Note: the PDK is modified. The flow below ran on ASAP7 with modified .lib files, in which the cells' delays, pin capacitances and power were randomly rescaled. The results are therefore not those of the original ASAP7. The other PDK files (.lef, .gds, wire RC) are unchanged.

==> src/rtl/mem_access_pkg.sv <==
// Shared op-field constants, response codes, FSM encoding and request classification
// for the MEM-stage DataMemory initiator.
package mem_access_pkg;

    localparam logic [1:0] SZ_BYTE = 2'b00;
    localparam logic [1:0] SZ_HALF = 2'b01;
    localparam logic [1:0] SZ_WORD = 2'b10;
    localparam logic [1:0] SZ_ILL  = 2'b11;

    localparam int OP_STORE_BIT = 3;
    localparam int OP_UNS_BIT   = 2;

    localparam logic [1:0] ERR_OK       = 2'b00;
    localparam logic [1:0] ERR_MISALIGN = 2'b01;
    localparam logic [1:0] ERR_RANGE    = 2'b10;
    localparam logic [1:0] ERR_SIZE     = 2'b11;

    typedef enum logic [2:0] {
        IDLE    = 3'd0,
        RD      = 3'd1,
        LD_DONE = 3'd2,
        WR      = 3'd3,
        RMW_RD  = 3'd4,
        RMW_WR  = 3'd5,
        ERR     = 3'd6
    } state_t;

    // Priority: illegal size, then misalignment, then address beyond the memory.
    function automatic logic [1:0] classify_req(input logic [1:0] size,
                                                input logic [31:0] addr,
                                                input int unsigned mem_aw);
        if (size == SZ_ILL)
            return ERR_SIZE;
        if ((size == SZ_WORD && addr[1:0] != 2'b00) || (size == SZ_HALF && addr[0]))
            return ERR_MISALIGN;
        if ((addr >> (mem_aw + 2)) != 32'd0)
            return ERR_RANGE;
        return ERR_OK;
    endfunction

endpackage

==> src/rtl/mem_lane_align.sv <==
// Little-endian lane handling: extracts and extends sub-word loads, and merges
// sub-word store data into the word read back from memory.
module mem_lane_align
    import mem_access_pkg::*;
(
    input  logic [1:0]  i_size,
    input  logic        i_uns,
    input  logic [1:0]  i_lane,
    input  logic [31:0] i_rdata,
    input  logic [31:0] i_wdata,
    output logic [31:0] o_load,
    output logic [31:0] o_merge
);

    logic [7:0]  w_byte;
    logic [15:0] w_half;

    always_comb begin
        w_byte  = i_rdata[{i_lane, 3'b000} +: 8];
        w_half  = i_rdata[{i_lane[1], 4'b0000} +: 16];
        o_load  = i_rdata;
        o_merge = i_wdata;
        case (i_size)
            SZ_BYTE: begin
                o_load  = {{24{w_byte[7] & ~i_uns}}, w_byte};
                o_merge = i_rdata;
                o_merge[{i_lane, 3'b000} +: 8] = i_wdata[7:0];
            end
            SZ_HALF: begin
                o_load  = {{16{w_half[15] & ~i_uns}}, w_half};
                o_merge = i_rdata;
                o_merge[{i_lane[1], 4'b0000} +: 16] = i_wdata[15:0];
            end
            default: ;
        endcase
    end

endmodule

==> src/rtl/mem_access_ctrl.sv <==
// MEM-stage load/store initiator for the word-addressed DataMemory; sub-word
// stores are done as read-modify-write. Handshake: a request is taken on the edge
// where req_valid & req_ready, req_ready is 1 only in IDLE, and the request is
// held stable by the pipeline until taken.
module mem_access_ctrl
    import mem_access_pkg::*;
#(
    parameter int MEM_AW = 11
) (
    input  logic              clk,
    input  logic              rst,
    input  logic              req_valid,
    output logic              req_ready,
    input  logic [3:0]        req_op,
    input  logic [31:0]       req_addr,
    input  logic [31:0]       req_wdata,
    output logic              resp_valid,
    output logic [1:0]        resp_err,
    output logic [31:0]       resp_rdata,
    output logic              busy,
    output logic [MEM_AW-1:0] mem_addr,
    output logic [31:0]       mem_wdata,
    output logic              mem_read,
    output logic              mem_write,
    input  logic [31:0]       mem_rdata,
    output state_t            o_dbg_state
);

    state_t      r_state;
    state_t      w_next;
    logic [3:0]  r_op;
    logic [31:0] r_addr;
    logic [31:0] r_wdata;
    logic [1:0]  w_req_err;
    logic [1:0]  w_lat_err;
    logic [31:0] w_load_data;
    logic [31:0] w_merge_data;

    assign w_req_err = classify_req(req_op[1:0], req_addr, MEM_AW);
    assign w_lat_err = classify_req(r_op[1:0], r_addr, MEM_AW);

    always_comb begin
        w_next = r_state;
        case (r_state)
            IDLE: begin
                if (req_valid) begin
                    if (w_req_err != ERR_OK)
                        w_next = ERR;
                    else if (!req_op[OP_STORE_BIT])
                        w_next = RD;
                    else if (req_op[1:0] == SZ_WORD)
                        w_next = WR;
                    else
                        w_next = RMW_RD;
                end
            end
            RD:      w_next = LD_DONE;
            RMW_RD:  w_next = RMW_WR;
            LD_DONE,
            WR,
            RMW_WR,
            ERR:     w_next = IDLE;
            default: w_next = IDLE;
        endcase
    end

    always_ff @(posedge clk or posedge rst) begin
        if (rst) begin
            r_state <= IDLE;
            r_op    <= '0;
            r_addr  <= '0;
            r_wdata <= '0;
        end else begin
            r_state <= w_next;
            if (r_state == IDLE && req_valid) begin
                r_op    <= req_op;
                r_addr  <= req_addr;
                r_wdata <= req_wdata;
            end
        end
    end

    mem_lane_align u_align (
        .i_size  (r_op[1:0]),
        .i_uns   (r_op[OP_UNS_BIT]),
        .i_lane  (r_addr[1:0]),
        .i_rdata (mem_rdata),
        .i_wdata (r_wdata),
        .o_load  (w_load_data),
        .o_merge (w_merge_data)
    );

    // Everything below is a pure decode of state and the latched request.
    assign req_ready   = (r_state == IDLE);
    assign busy        = (r_state != IDLE);
    assign mem_read    = (r_state == RD) || (r_state == RMW_RD);
    assign mem_write   = (r_state == WR) || (r_state == RMW_WR);
    assign mem_addr    = r_addr[MEM_AW+1:2];
    assign mem_wdata   = (r_state == RMW_WR) ? w_merge_data : r_wdata;
    assign resp_valid  = (r_state == LD_DONE) || (r_state == WR) ||
                         (r_state == RMW_WR) || (r_state == ERR);
    assign resp_err    = (r_state == ERR) ? w_lat_err : ERR_OK;
    assign resp_rdata  = (r_state == LD_DONE && !r_op[OP_STORE_BIT]) ? w_load_data : 32'd0;
    assign o_dbg_state = r_state;

endmodule

==> config.mk <==
export PLATFORM = asap7
export DESIGN_NAME = mem_access_ctrl
export DESIGN_NICKNAME = d
export VERILOG_FILES = /design/src/rtl/mem_access_pkg.sv /design/src/rtl/mem_lane_align.sv /design/src/rtl/mem_access_ctrl.sv
export SDC_FILE = /design/constraint.sdc
export NUM_CORES = 1
export LEC_CHECK = 0
export BC_NLDM_LIB_FILES = /design/modified/asap7sc7p5t_AO_RVT_FF_nldm_211120.lib /design/modified/asap7sc7p5t_INVBUF_RVT_FF_nldm_220122.lib /design/modified/asap7sc7p5t_OA_RVT_FF_nldm_211120.lib /design/modified/asap7sc7p5t_SIMPLE_RVT_FF_nldm_211120.lib /design/modified/asap7sc7p5t_SEQ_RVT_FF_nldm_220123.lib
export BUFFER_PORTS_ARGS = -buffer_cell BUFx3_ASAP7_75t_R
export CORE_MARGIN = 1
export CORE_UTILIZATION = 58
export CORNER = BC
export CTS_CLUSTER_SIZE = 30
export DETAILED_ROUTE_END_ITERATION = 16
export PLACE_DENSITY_LB_ADDON = 0.08
export SLEW_MARGIN = 20
export SYNTH_ARGS = -nofsm -noshare
export SYNTH_HDL_FRONTEND = slang
export SYNTH_SLANG_ARGS = --single-unit
==> constraint.sdc <==
# times in ps, capacitances in fF
create_clock -name clk -period 320 [get_ports clk]
set_clock_uncertainty 15 [all_clocks]
set_input_delay 64 -clock clk [delete_from_list [all_inputs] [get_ports clk]]
set_output_delay 64 -clock clk [all_outputs]
set_load 5 [all_outputs]
==> asap7_excerpts/config.mk <==
# Some lines of asap7/config.mk
# A value set with ?= is a default, which the design's own settings replace.
export DONT_USE_CELLS          = *x1p*_ASAP7* *xp*_ASAP7*
export DONT_USE_CELLS          += SDF* ICG*
export PLACE_DENSITY ?= 0.60
export MIN_ROUTING_LAYER       ?= M2
export MIN_CLK_ROUTING_LAYER   ?= M4
export MAX_ROUTING_LAYER       ?= M7
==> asap7_excerpts/tech.lef <==
# Some lines of asap7/lef/asap7_tech_1x_201209.lef
LAYER M1
  TYPE ROUTING ;
  DIRECTION VERTICAL ;
  PITCH 0.036 ;
  WIDTH 0.018 ;
END M1
LAYER M2
  TYPE ROUTING ;
  DIRECTION HORIZONTAL ;
  WIDTH 0.018 ;
  PITCH 0.045 0.036 ;
END M2
LAYER M3
  TYPE ROUTING ;
  DIRECTION VERTICAL ;
  PITCH 0.036 ;
  WIDTH 0.018 ;
END M3
LAYER M4
  TYPE ROUTING ;
  DIRECTION HORIZONTAL ;
  PITCH 0.048 ;
  WIDTH 0.024 ;
END M4
LAYER M5
  TYPE ROUTING ;
  DIRECTION VERTICAL ;
  PITCH 0.048 ;
  WIDTH 0.024 ;
END M5
LAYER M6
  TYPE ROUTING ;
  DIRECTION HORIZONTAL ;
  PITCH 0.064 ;
  WIDTH 0.032 ;
END M6
LAYER M7
  TYPE ROUTING ;
  DIRECTION VERTICAL ;
  PITCH 0.064 ;
  WIDTH 0.032 ;
  TYPE ROUTING ;
  DIRECTION VERTICAL ;
END M7
# Some lines of asap7/lef/asap7sc7p5t_28_R_1x_220121a.lef
SITE asap7sc7p5t
  CLASS CORE ;
  SIZE 0.054 BY 0.270 ;
END asap7sc7p5t
==> asap7_excerpts/setRC.tcl <==
# Some lines of asap7/setRC.tcl
# Resistance in kohm and capacitance in fF, per um of wire. Final timing uses extracted values instead.
set_layer_rc -layer M2 -resistance 4.62311E-02 -capacitance 1.84542E-01
set_layer_rc -layer M3 -resistance 3.63251E-02 -capacitance 1.53955E-01
set_layer_rc -layer M4 -resistance 2.03083E-02 -capacitance 1.89434E-01
set_layer_rc -layer M5 -resistance 1.93005E-02 -capacitance 1.71593E-01
set_layer_rc -layer M6 -resistance 1.18619E-02 -capacitance 1.76146E-01
set_layer_rc -layer M7 -resistance 1.25311E-02 -capacitance 1.47030E-01
set_wire_rc -signal -resistance 3.23151E-02 -capacitance 1.73323E-01
set_wire_rc -clock -resistance 5.13971E-02 -capacitance 1.44549E-01
==> asap7_excerpts/modified/cells.lib <==
/* modified .lib (not the original values) */
/* Excerpt of the modified library that the flow read. Cells: for some kinds of gate, the type with
   the most instances after synthesis. It also covers part of the worst setup path after synthesis.
   Delay tables are given for some arcs of that path, cut to the rows and columns near its slews and
   loads. Of an arc's conditions, only those that set its delay on the path are kept. Further tables
   are examples, with their first few index points only. Units and nominal conditions, the same in
   each file, are given once. Everything else is left out. */
/* /design/modified/asap7sc7p5t_AO_RVT_FF_nldm_211120.lib (modified) */
library (asap7sc7p5t_AO_RVT_FF_nldm_211120) {
  delay_model : table_lookup;
  capacitive_load_unit (1,ff);
  leakage_power_unit : "1pW";
  time_unit : "1ps";
  voltage_unit : "1V";
  input_threshold_pct_fall : 50;
  input_threshold_pct_rise : 50;
  nom_voltage : 0.77;
  output_threshold_pct_fall : 50;
  output_threshold_pct_rise : 50;
  slew_lower_threshold_pct_fall : 10;
  slew_lower_threshold_pct_rise : 10;
  slew_upper_threshold_pct_fall : 90;
  slew_upper_threshold_pct_rise : 90;
  lu_table_template (delay_template_7x7_x1) {
    variable_1 : input_net_transition;
    variable_2 : total_output_net_capacitance;
  }
  power_lut_template (power_template_7x7_x1) {
    variable_1 : input_transition_time;
    variable_2 : total_output_net_capacitance;
  }
  cell (AO21x1_ASAP7_75t_R) {
    area : 0.08748;
    leakage_power () {
      value : 161.57;
    }
    pin (Y) {
      direction : output;
      function : "(A1 * A2) + (B)";
      internal_power () {
        related_pin : "B";
        when : "(!A1 * !A2)";
        rise_power (power_template_7x7_x1) {
          index_1 ("5, 10, 20");
          index_2 ("0.72, 1.44");
          values ( \
            "0.191827, 0.200851", \
            "0.182616, 0.190042", \
            "0.177223, 0.183955" \
          );
        }
      }
    }
    pin (A1) {
      direction : input;
      capacitance : 0.830811;
      rise_capacitance : 0.830811;
      fall_capacitance : 0.81954;
    }
    pin (A2) {
      direction : input;
      capacitance : 0.849792;
      rise_capacitance : 0.849792;
      fall_capacitance : 0.849561;
    }
    pin (B) {
      direction : input;
      capacitance : 0.85018;
      rise_capacitance : 0.839936;
      fall_capacitance : 0.85018;
    }
  }
  cell (AO32x1_ASAP7_75t_R) {
    area : 0.11664;
    pin (Y) {
      direction : output;
      function : "(A1 * A2 * A3) + (B1 * B2)";
      timing () {
        related_pin : "B1";
        timing_sense : positive_unate;
        timing_type : combinational;
        when : "(A1 * A2 * !A3 * B2)";
        cell_rise (delay_template_7x7_x1) {
          index_1 ("5, 10, 20");
          index_2 ("1.44, 2.88, 5.76");
          values ( \
            "16.671, 20.6159, 27.5441", \
            "17.9329, 21.8817, 28.8006", \
            "20.1968, 24.1425, 31.0841" \
          );
        }
      }
    }
    pin (A1) {
      direction : input;
      capacitance : 0.74495;
      rise_capacitance : 0.738384;
      fall_capacitance : 0.74495;
    }
    pin (A2) {
      direction : input;
      capacitance : 0.629448;
      rise_capacitance : 0.629448;
      fall_capacitance : 0.62496;
    }
    pin (A3) {
      direction : input;
      capacitance : 0.69338;
      rise_capacitance : 0.69338;
      fall_capacitance : 0.688535;
    }
    pin (B1) {
      direction : input;
      capacitance : 0.651118;
      rise_capacitance : 0.650113;
      fall_capacitance : 0.651118;
    }
    pin (B2) {
      direction : input;
      capacitance : 0.593739;
      rise_capacitance : 0.593739;
      fall_capacitance : 0.58686;
    }
  }
}
/* /design/modified/asap7sc7p5t_INVBUF_RVT_FF_nldm_220122.lib (modified) */
library (asap7sc7p5t_INVBUF_RVT_FF_nldm_211120) {
  lu_table_template (delay_template_7x7_x1) {
    variable_1 : input_net_transition;
    variable_2 : total_output_net_capacitance;
  }
  cell (BUFx2_ASAP7_75t_R) {
    area : 0.0729;
    leakage_power () {
      value : 114.812;
    }
    pin (Y) {
      direction : output;
      function : "A";
    }
    pin (A) {
      direction : input;
      capacitance : 0.727073;
      rise_capacitance : 0.727073;
      fall_capacitance : 0.72665;
    }
  }
  cell (BUFx6f_ASAP7_75t_R) {
    area : 0.1458;
    pin (Y) {
      direction : output;
      function : "A";
      timing () {
        related_pin : "A";
        timing_sense : positive_unate;
        timing_type : combinational;
        cell_fall (delay_template_7x7_x1) {
          index_1 ("10, 20");
          index_2 ("2.88, 5.76, 11.52, 23.04");
          values ( \
            "11.3603, 12.7365, 15.0832, 19.2075", \
            "13.9745, 15.372, 17.6758, 21.7977" \
          );
        }
      }
    }
    pin (A) {
      direction : input;
      capacitance : 1.67978;
      rise_capacitance : 1.67978;
      fall_capacitance : 1.67532;
    }
  }
  cell (INVx1_ASAP7_75t_R) {
    area : 0.04374;
    leakage_power () {
      value : 53.4906;
    }
    pin (Y) {
      direction : output;
      function : "!A";
      timing () {
        related_pin : "A";
        timing_sense : negative_unate;
        timing_type : combinational;
        cell_rise (delay_template_7x7_x1) {
          index_1 ("5, 10");
          index_2 ("0.72, 1.44");
          values ( \
            "5.97175, 8.24243", \
            "7.67116, 10.176" \
          );
        }
      }
    }
    pin (A) {
      direction : input;
      capacitance : 0.731576;
      rise_capacitance : 0.731535;
      fall_capacitance : 0.731576;
    }
  }
}
/* /design/modified/asap7sc7p5t_OA_RVT_FF_nldm_211120.lib (modified) */
library (asap7sc7p5t_OA_RVT_FF_nldm_211120) {
  lu_table_template (delay_template_7x7_x1) {
    variable_1 : input_net_transition;
    variable_2 : total_output_net_capacitance;
  }
  power_lut_template (power_template_7x7_x1) {
    variable_1 : input_transition_time;
    variable_2 : total_output_net_capacitance;
  }
  cell (OA21x2_ASAP7_75t_R) {
    area : 0.10206;
    leakage_power () {
      value : 176.406;
    }
    pin (Y) {
      direction : output;
      function : "(A1 * B) + (A2 * B)";
      timing () {
        related_pin : "A1";
        timing_sense : positive_unate;
        timing_type : combinational;
        cell_rise (delay_template_7x7_x1) {
          index_1 ("5, 10");
          index_2 ("1.44, 2.88");
          values ( \
            "11.5195, 13.3833", \
            "12.5959, 14.4601" \
          );
        }
      }
      internal_power () {
        related_pin : "B";
        when : "(!A1 * A2)";
        rise_power (power_template_7x7_x1) {
          index_1 ("5, 10, 20");
          index_2 ("1.44, 2.88, 5.76");
          values ( \
            "0.24321, 0.254465, 0.267007", \
            "0.236601, 0.24711, 0.260318", \
            "0.231274, 0.238794, 0.243426" \
          );
        }
      }
    }
    pin (A1) {
      direction : input;
      capacitance : 0.618357;
      rise_capacitance : 0.61012;
      fall_capacitance : 0.618357;
    }
    pin (A2) {
      direction : input;
      capacitance : 0.64849;
      rise_capacitance : 0.64849;
      fall_capacitance : 0.648421;
    }
    pin (B) {
      direction : input;
      capacitance : 0.636321;
      rise_capacitance : 0.636321;
      fall_capacitance : 0.629252;
    }
  }
}
/* /design/modified/asap7sc7p5t_SIMPLE_RVT_FF_nldm_211120.lib (modified) */
library (asap7sc7p5t_SIMPLE_RVT_FF_nldm_250407) {
  lu_table_template (delay_template_7x7) {
    variable_1 : input_net_transition;
    variable_2 : total_output_net_capacitance;
  }
  cell (AND2x4_ASAP7_75t_R) {
    area : 0.1458;
    pin (Y) {
      direction : output;
      function : "(A * B)";
      timing () {
        related_pin : "B";
        timing_sense : positive_unate;
        timing_type : combinational;
        cell_fall (delay_template_7x7) {
          index_1 ("5, 10");
          index_2 ("2.88, 5.76, 11.52");
          values ( \
            "15.8234, 18.4441, 22.9256", \
            "17.7697, 20.386, 24.875" \
          );
        }
      }
    }
    pin (A) {
      direction : input;
      capacitance : 1.17342;
      rise_capacitance : 1.17342;
      fall_capacitance : 1.14991;
    }
    pin (B) {
      direction : input;
      capacitance : 1.13079;
      rise_capacitance : 1.12878;
      fall_capacitance : 1.13079;
    }
  }
  cell (AND4x1_ASAP7_75t_R) {
    area : 0.10206;
    cell_leakage_power : 60.849;
    leakage_power () {
      value : 60.849;
    }
    pin (Y) {
      direction : output;
      function : "(A * B * C * D)";
    }
    pin (A) {
      direction : input;
      capacitance : 0.683894;
      rise_capacitance : 0.682644;
      fall_capacitance : 0.683894;
    }
    pin (B) {
      direction : input;
      capacitance : 0.638413;
      rise_capacitance : 0.638413;
      fall_capacitance : 0.627449;
    }
    pin (C) {
      direction : input;
      capacitance : 0.636595;
      rise_capacitance : 0.636595;
      fall_capacitance : 0.624657;
    }
    pin (D) {
      direction : input;
      capacitance : 0.655258;
      rise_capacitance : 0.655258;
      fall_capacitance : 0.642562;
    }
  }
  cell (NAND2x1_ASAP7_75t_R) {
    area : 0.08748;
    cell_leakage_power : 130.711;
    leakage_power () {
      value : 130.711;
    }
    pin (Y) {
      direction : output;
      function : "(!A) + (!B)";
    }
    pin (A) {
      direction : input;
      capacitance : 1.48899;
      rise_capacitance : 1.48899;
      fall_capacitance : 1.44253;
    }
    pin (B) {
      direction : input;
      capacitance : 1.49116;
      rise_capacitance : 1.48894;
      fall_capacitance : 1.49116;
    }
  }
  cell (NAND2x2_ASAP7_75t_R) {
    area : 0.1458;
    pin (Y) {
      direction : output;
      function : "(!A) + (!B)";
      timing () {
        related_pin : "B";
        timing_sense : negative_unate;
        timing_type : combinational;
        cell_rise (delay_template_7x7) {
          index_1 ("10, 20");
          index_2 ("2.88, 5.76, 11.52");
          values ( \
            "9.33897, 13.0679, 20.3092", \
            "12.0573, 16.1987, 23.4639" \
          );
        }
      }
    }
    pin (A) {
      direction : input;
      capacitance : 2.89674;
      rise_capacitance : 2.89674;
      fall_capacitance : 2.80994;
    }
    pin (B) {
      direction : input;
      capacitance : 3.06603;
      rise_capacitance : 3.06077;
      fall_capacitance : 3.06603;
    }
  }
  cell (NOR2x1_ASAP7_75t_R) {
    area : 0.08748;
    cell_leakage_power : 85.3236;
    leakage_power () {
      value : 85.3236;
    }
    pin (Y) {
      direction : output;
      function : "(!A * !B)";
    }
    pin (A) {
      direction : input;
      capacitance : 1.43806;
      rise_capacitance : 1.38963;
      fall_capacitance : 1.43806;
    }
    pin (B) {
      direction : input;
      capacitance : 1.45753;
      rise_capacitance : 1.45753;
      fall_capacitance : 1.45494;
    }
  }
  cell (NOR2x2_ASAP7_75t_R) {
    area : 0.1458;
    pin (Y) {
      direction : output;
      function : "(!A * !B)";
      timing () {
        related_pin : "A";
        timing_sense : negative_unate;
        timing_type : combinational;
        cell_fall (delay_template_7x7) {
          index_1 ("40, 80");
          index_2 ("1.44, 2.88, 5.76");
          values ( \
            "10.6087, 12.9425, 16.8069", \
            "13.8112, 16.8258, 21.9109" \
          );
        }
      }
    }
    pin (A) {
      direction : input;
      capacitance : 2.78297;
      rise_capacitance : 2.69119;
      fall_capacitance : 2.78297;
    }
    pin (B) {
      direction : input;
      capacitance : 2.93909;
      rise_capacitance : 2.93909;
      fall_capacitance : 2.93352;
    }
  }
  cell (OR4x1_ASAP7_75t_R) {
    area : 0.10206;
    cell_leakage_power : 104.484;
    leakage_power () {
      value : 104.484;
    }
    pin (Y) {
      direction : output;
      function : "(A) + (B) + (C) + (D)";
      timing () {
        related_pin : "A";
        timing_sense : positive_unate;
        timing_type : combinational;
        cell_rise (delay_template_7x7) {
          index_1 ("5, 10");
          index_2 ("0.72, 1.44");
          values ( \
            "11.4788, 13.8488", \
            "13.1189, 15.4918" \
          );
        }
      }
    }
    pin (A) {
      direction : input;
      capacitance : 0.643791;
      rise_capacitance : 0.643791;
      fall_capacitance : 0.642272;
    }
    pin (B) {
      direction : input;
      capacitance : 0.601372;
      rise_capacitance : 0.590101;
      fall_capacitance : 0.601372;
    }
    pin (C) {
      direction : input;
      capacitance : 0.600087;
      rise_capacitance : 0.587673;
      fall_capacitance : 0.600087;
    }
    pin (D) {
      direction : input;
      capacitance : 0.617834;
      rise_capacitance : 0.604337;
      fall_capacitance : 0.617834;
    }
  }
  cell (TIEHIx1_ASAP7_75t_R) {
    area : 0.04374;
    cell_leakage_power : 1.26268;
    leakage_power () {
      value : 1.26268;
    }
    pin (H) {
      direction : output;
      function : "1";
    }
  }
  cell (XOR2x2_ASAP7_75t_R) {
    area : 0.16038;
    cell_leakage_power : 182.955;
    leakage_power () {
      value : 182.955;
    }
    pin (Y) {
      direction : output;
      function : "(A * !B) + (!A * B)";
      timing () {
        related_pin : "A";
        timing_sense : non_unate;
        timing_type : combinational;
        cell_rise (delay_template_7x7) {
          index_1 ("5, 10");
          index_2 ("1.44, 2.88");
          values ( \
            "18.542, 20.6172", \
            "19.7198, 21.7983" \
          );
        }
      }
    }
    pin (A) {
      direction : input;
      capacitance : 0.985868;
      rise_capacitance : 0.909532;
      fall_capacitance : 0.985868;
    }
    pin (B) {
      direction : input;
      capacitance : 1.07092;
      rise_capacitance : 1.07092;
      fall_capacitance : 1.06445;
    }
  }
}
/* /design/modified/asap7sc7p5t_SEQ_RVT_FF_nldm_220123.lib (modified) */
library (asap7sc7p5t_SEQ_RVT_FF_nldm_220123) {
  lu_table_template (delay_template_7x7) {
    variable_1 : input_net_transition;
    variable_2 : total_output_net_capacitance;
  }
  power_lut_template (passive_power_template_7x1) {
    variable_1 : input_transition_time;
  }
  cell (DFFASRHQNx1_ASAP7_75t_R) {
    area : 0.37908;
    leakage_power () {
      value : 318.421;
    }
    pin (QN) {
      direction : output;
      function : "IQN";
      timing () {
        related_pin : "CLK";
        timing_sense : non_unate;
        timing_type : rising_edge;
        cell_rise (delay_template_7x7) {
          index_1 ("5, 10");
          index_2 ("2.88, 5.76, 11.52");
          values ( \
            "51.862, 62.7014, 81.14", \
            "53.5734, 64.4105, 82.8905" \
          );
        }
      }
    }
    pin (CLK) {
      direction : input;
      capacitance : 0.558499;
      rise_capacitance : 0.558499;
      fall_capacitance : 0.558283;
      internal_power () {
        when : "(!D * !RESETN * !SETN * !QN)";
        rise_power (passive_power_template_7x1) {
          index_1 ("5, 10, 20");
          values ( \
            "0.444885, 0.438448, 0.432213" \
          );
        }
      }
    }
    pin (D) {
      direction : input;
      capacitance : 0.692006;
      rise_capacitance : 0.692006;
      fall_capacitance : 0.688767;
    }
    pin (RESETN) {
      direction : input;
      capacitance : 0.891229;
      rise_capacitance : 0.891229;
      fall_capacitance : 0.888336;
    }
    pin (SETN) {
      direction : input;
      capacitance : 1.29255;
      rise_capacitance : 1.28994;
      fall_capacitance : 1.29255;
    }
    ff (IQN,IQNN) {
      clear : "!SETN";
      clocked_on : "CLK";
      next_state : "!D";
      preset : "!RESETN";
    }
  }
}
Results with the modified .lib:
# Yosys cells after proc, flatten, opt, wreduce, memory -nomap -nowiden
# Index checks and enable logic that the tools add are counted.
word_totals:
  reg_bits: 71
  word_cells: 86
  inputBits: 103
op_classes:
  addsub: 2
  n_mux: 36
  shift: 6
  n_bitwise: 3
  n_eq_ne: 13
  n_reduce_logical: 22
op_table:
  columns: ["op", "count"]
  rows:
  - ["32-bit one-hot mux with 2 select lines", 2]
  - ["32-bit bitwise mux", 2]
  - ["32-bit two-way mux", 2]
  - ["32-bit nonzero test", 2]
  - ["16-bit by 7-bit variable shift with 32-bit output (first input constant)", 1]
  - ["8-bit by 7-bit variable shift with 32-bit output (first input constant)", 1]
  - ["16-bit by 7-bit variable part select with 32-bit output", 1]
  - ["32-bit by 6-bit variable part select with 16-bit output", 1]
  - ["32-bit by 6-bit variable part select with 8-bit output", 1]
  - ["8-bit by 7-bit variable part select with 32-bit output", 1]
  - ["2-bit two-way mux", 13]
  - ["5-bit negator with 7-bit output", 2]
  - ["1-bit two-way mux", 12]
  - ["3-bit two-way mux", 4]
  - ["3-bit == test (second input constant)", 3]
  - ["3-bit one-hot mux with 3 select lines", 1]
  - ["2-bit == test (second input constant)", 4]
  - ["1-bit logical OR", 7]
  - ["3-bit by 2-bit == test with 1-bit output (second input constant)", 2]
  - ["1-bit logical AND", 6]
  - ["2-bit nonzero test", 3]
  - ["2-bit by 1-bit == test with 1-bit output (second input constant)", 2]
  - ["3-bit by 1-bit == test with 1-bit output (second input constant)", 1]
  - ["3-bit logical NOT", 1]
  - ["other kinds (6)", 7]

# Longest topological paths before layout
logic_depth:
  depth_word: 14
  mapped_depth: 7

# Cells and area by module
# A second synthesis with hierarchy kept.
hier_totals:
  hier_cells: 666
  area_unflattened_um2: 81.400
modules_own_cells:
  columns: ["module", "n_inst", "cells_each", "area_per_inst_um2"]
  rows:
  - ["mem_access_ctrl", 1, 444, 58.510]
  - ["mem_lane_align", 1, 222, 22.891]

# Least setup slack after synthesis
# OpenSTA, ideal clock, no wires.
synth_path:
  kind: "register to output"
  start: "register r_state[0], in the netlist o_dbg_state[0]"
  end: "output port mem_wdata[22]"
  arrival_ps: 178.8
  path_slack_ps: 62.2
  stages_incl_launch_ff: 7
  cell_sequence: "DFFASRHQNx1 > NOR2x2 > BUFx6f > AND2x4 > NAND2x2 > BUFx6f > AO32x1"
synth_via:
  elab_chain_len: 2
synth_rtl:
  columns: ["element", "line", "source"]
  rows:
  - ["start: declaration", "mem_access_ctrl.sv:29", "state_t r_state;"]
  - ["start signal: assignment", "mem_access_ctrl.sv:74", "r_state <= w_next;"]
  - ["3-bit == test", "mem_access_ctrl.sv:99", "assign mem_wdata = (r_state == RMW_WR) ? w_merge_data : r_wdata;"]
  - ["32-bit two-way mux", "mem_access_ctrl.sv:99", null]
  - ["end: declaration", "mem_access_ctrl.sv:22", "output logic [31:0] mem_wdata,"]
# Every way passes these cells.

# Worst setup path in the final report
layout_path:
  start: "register r_addr[1]"
  end: "output port resp_rdata[29]"
layout_via:
  elab_chain_len: 4
layout_rtl:
  columns: ["element", "line", "source"]
  rows:
  - ["start: declaration", "mem_access_ctrl.sv:32", "logic [31:0] r_addr;"]
  - ["start signal: assignment", "mem_access_ctrl.sv:77", "r_addr <= req_addr;"]
  - ["32-bit by 6-bit variable part select with 16-bit output or 32-bit by 6-bit variable part select with 8-bit output (tied branches)", "mem_lane_align.sv:20, mem_lane_align.sv:19", null]
  - ["1-bit AND (on tied branches)", "mem_lane_align.sv:30, mem_lane_align.sv:25", null]
  - ["32-bit one-hot mux with 2 select lines (*)", "mem_lane_align.sv:23", "case (i_size)"]
  - ["32-bit two-way mux (*)", "mem_access_ctrl.sv:103", "assign resp_rdata = (r_state == LD_DONE && !r_op[OP_STORE_BIT]) ? w_load_data : 32'd0;"]
  - ["end: declaration", "mem_access_ctrl.sv:19", "output logic [31:0] resp_rdata,"]
# Every way passes the cells marked *; elsewhere a longest branch is shown, timed or not.

# Use of the excerpt's cells after synthesis
synth_cell_usage:
  columns: ["cell_type", "count", "area_um2"]
  rows:
  - ["OA21x2", 91, 9.287]
  - ["DFFASRHQNx1", 71, 26.915]
  - ["AO21x1", 58, 5.074]
  - ["BUFx2", 48, 3.499]
  - ["NAND2x1", 47, 4.112]
  - ["INVx1", 43, 1.881]
  - ["AO32x1", 25, 2.916]
  - ["OR4x1", 14, 1.429]
  - ["AND4x1", 13, 1.327]
  - ["BUFx6f", 4, 0.583]
  - ["NAND2x2", 3, 0.437]
  - ["XOR2x2", 2, 0.321]
  - ["NOR2x1", 2, 0.175]
  - ["AND2x4", 1, 0.146]
  - ["NOR2x2", 1, 0.146]
  - ["TIEHIx1", 1, 0.044]
  - ["other types (19)", 167, 20.106]
  - ["total", 591, 78.397]

# Worst setup path after synthesis, arc by arc
# OpenSTA, ideal clock, no wires.
synth_path_start:
  kind: "register to output"
  launch_clock_arrival_ps: 0.0
synth_arcs:
  columns: ["cell_type", "arc", "edge_in_out", "input_transition_ps", "load_cap_fF", "cell_delay_ps", "t_out_ps"]
  rows:
  - ["DFFASRHQNx1", "CLK -> QN", "rise -> rise", 0.0, 6.72, 64.0, 64.0]
  - ["NOR2x2", "A -> Y", "rise -> fall", 55.1, 4.74, 17.2, 81.3]
  - ["BUFx6f", "A -> Y", "fall -> fall", 20.0, 7.04, 15.9, 97.1]
  - ["AND2x4", "B -> Y", "fall -> fall", 8.3, 7.80, 21.3, 118.4]
  - ["NAND2x2", "B -> Y", "fall -> rise", 15.5, 5.58, 14.5, 133.0]
  - ["BUFx6f", "A -> Y", "rise -> rise", 22.5, 12.97, 17.9, 150.9]
  - ["AO32x1", "B1 -> Y", "rise -> rise", 14.2, 5.00, 27.9, 178.8]
synth_path_end:
  arrival_ps: 178.8
  required_time_ps: 241.0
  path_slack_ps: 62.2

Results with the modified .lib:
==> summary.txt <==
Die
  • Die Y: 13.63 microns
  • Full die area: 185.7 sq um
  • Core area: 131.0 sq um
  • I/O pins: 188
  • Die X: 13.63 microns
  • FP Rows: 42
  • Starting density of the core: 0.5982

Detailed routing
  • Post-route DRC: 0
  • Via-to-Cell Ratio: 7.781
  • Detailed-route wire length per cell: 2.289 microns
  • Drt total wl: 2062 microns
  • Post-route ant nets: 0
  • Routed vias: 7011
  • Initial DRC count: 218
  • Pre-antenna DRT Iters: 4

Logic synthesis
  • Post-synthesis cell area: 78.40 sq um
  • Syn_area_per_cell: 0.1327 sq um
  • Seq cells post-synth: 71
  • Async SR Flop Fraction: 1.000
  • Post-Synthesis Cells: 591
  • Yosys warns: 1
  • Register area share after synthesis: 0.3433
  • Prevailing post-synth register cell: DFFASRHQNx1
  • Cell variety after synth: 35

Clocking
  • CTS hold repair buffers: 0
  • Num CTS Buffers: 9
  • Worst-path clk slew: 19 ps
  • Sink Count: 71
  • Worst skew pair latency: 43 ps
  • Root buffer cell: BUFx4
  • TritonCTS clock tree: done
  • Maximum clock path buffer count: 2
  • H-Tree Depth: 3

STA
  • Minimum clock period: 315.9 ps
  • Final setup fails: 0
  • Final hold violation count: 0
  • Setup WS post-layout: 4.119 ps
  • Max Transition Viols Final: 0
  • Slew margin rel.: 0.5244
  • Maximum clock rate: 3166 MHz
  • Slew at the pin with the worst max-slew slack: 152.2 ps
  • Tcrit/Tclk final: 0.9871

Critical path
  • Crit-path max FO: 36
  • R2R Setup Slk: 34 ps
  • Crit path max-delay family: compound AO/OA/AOI/OAI gates
  • Kind of critical path: reg2out
  • WP buf/inv: 2
  • CP Launch Type: register
  • Worst path slowest cell: DFFASRHQNx1
  • Worst Path Arrival: 237 ps
  • CP Capture Type: output port
  • CP Cell Sequence: BUFx6f, AND2x2, AO21x2, AO22x1, OA211x2, BUFx3
  • Worst path max stage delay: 50 ps
  • Crit path required time: 241 ps

Global routing
  • Vias in the first global route: 6377
  • Pin count of the biggest net entering global routing: 72
  • All-Layer GR Usage: 0.1333
  • First-pass GRT wire length: 3132 microns
  • Total grt overflow: 0

Finish
  • Final net count: 915
  • Fillers: 679
  • Area delta synth->final: 27.32%
  • FF/Latch Area: 26.91 sq um
  • Ratio of cells with drive above 1 in the final layout: 0.5018
  • Most common cell after layout, fill and taps aside: BUFx3
  • Antenna Cells: 0
  • Most frequent cells in the layout: BUFx3, OA21x2, DFFASRHQNx1, TIEHIx1, AO21x1
  • Area of the multi-input gates: 44.34 sq um
  • Final core occ: 0.7617

Pwr
  • P_leak: 0.08553 uW
  • P per Cell Area: 35660 nW/um^2
  • VDD IR max: 12280 uV

Hold path
  • Min-delay worst type: in2reg

Status
  • Status: finished, final reports clean

Run
  • Max-Cap Viols: 0

Place
  • RePlAce Congestion: 0.6117
  • Detailed placer's ending HPWL: 1560 microns
  • Post-Place Worst Slack: 35.09 ps
  • IO buf count: 187
==> final cells by class <==
class                           count  area share
Clock buffer                       12     0.01943
Clock inverter                      4    0.004236
Inverter                           47     0.02176
Multi-Input combinational cell    405      0.4442
Sequential cell                    71      0.2696
Tap cell                           84     0.02454
Tie cell                           71     0.03111
Timing Repair Buffer              207      0.1851
==> registers in the layout, indices dropped and copies added, names as in the netlist <==
register     flops
o_dbg_state      3
r_op             4
r_addr          32
r_wdata         32
==> path summary, 6_finish.rpt <==
kind / start / end / cells after the start
max in group asynchronous: rst / r_wdata[20] / 3
min in group asynchronous: rst / r_addr[23] / 3
min: req_wdata[7] / r_wdata[7] / 2
max reg2reg: o_dbg_state[2] / r_wdata[16] / 6
max: r_addr[1] / resp_rdata[29] / 6
min reg2reg: r_addr[22] / r_addr[22] / 2
==> timing repair <==
action | 4_1_cts | 5_1_grt
resized for setup | 2 | 10
setup endpoints to repair | 31 | 54
gates cloned | 0 | 1
setup buffers | 4 | 2
pin swaps | 0 | 1
==> stage by stage <==
step	cell area, sq um	cells	hold WS (ps)	setup TNS [ps]	total power [uW]
floorplan	81.46	661	32.65	0	2818
global placement	96.32	878	34.32	0	3139
detailed placement	96.32	878	34.46	0	3164
CTS	99.10	898	9.420	0	3525
global route	99.81	901	6.385	-7.858	3643
finish	99.81	901	8.584	0	3559
==> logic make-up (layout without fill, tap and decap cells) <==
| family | after synthesis | count (layout) | synth area share |
|---|---|---|---|
| other | 1 | 71 | 0.0005579 |
| flip-flops | 71 | 71 | 0.3433 |
| AND/OR/NAND/NOR | 112 | 112 | 0.1348 |
| buffers and inverters | 115 | 270 | 0.09708 |
| AO/OA/AOI/OAI | 289 | 290 | 0.4181 |
| XOR/XNOR | 3 | 3 | 0.006137 |
==> layer usage <==
layer	vias to the layer above	GRT usage	wire, microns
M5	0	0.04730	123
M7	-	0	0
M6	0	0	0
M3	644	0.2720	1019
M1	2545	-	-
M2	3702	0.2803	626
M4	120	0.05314	292
==> power breakdown <==
group | internal (uW) | leakage [uW] | switching [uW]
Sequential | 796 | 0.0146 | 144
Combinational | 1110 | 0.0681 | 1160
Clock | 196 | 0.00284 | 155
==> synth_stat cells, types with 11 or more instances <==
master | n | share of area
AO21x1 | 58 | 0.065
AO32x1 | 25 | 0.037
AOI21x1 | 11 | 0.016
NAND2x1 | 47 | 0.052
AND4x1 | 13 | 0.017
AO22x1 | 24 | 0.040
OA21x2 | 91 | 0.12
INVx1 | 43 | 0.024
OA211x2 | 46 | 0.068
DFFASRHQNx1 | 71 | 0.34
OR4x1 | 14 | 0.018
OA31x2 | 14 | 0.039
BUFx2 | 48 | 0.045
AND3x1 | 12 | 0.013
BUFx3 | 16 | 0.018
Power figures use the tool's default switching activity.
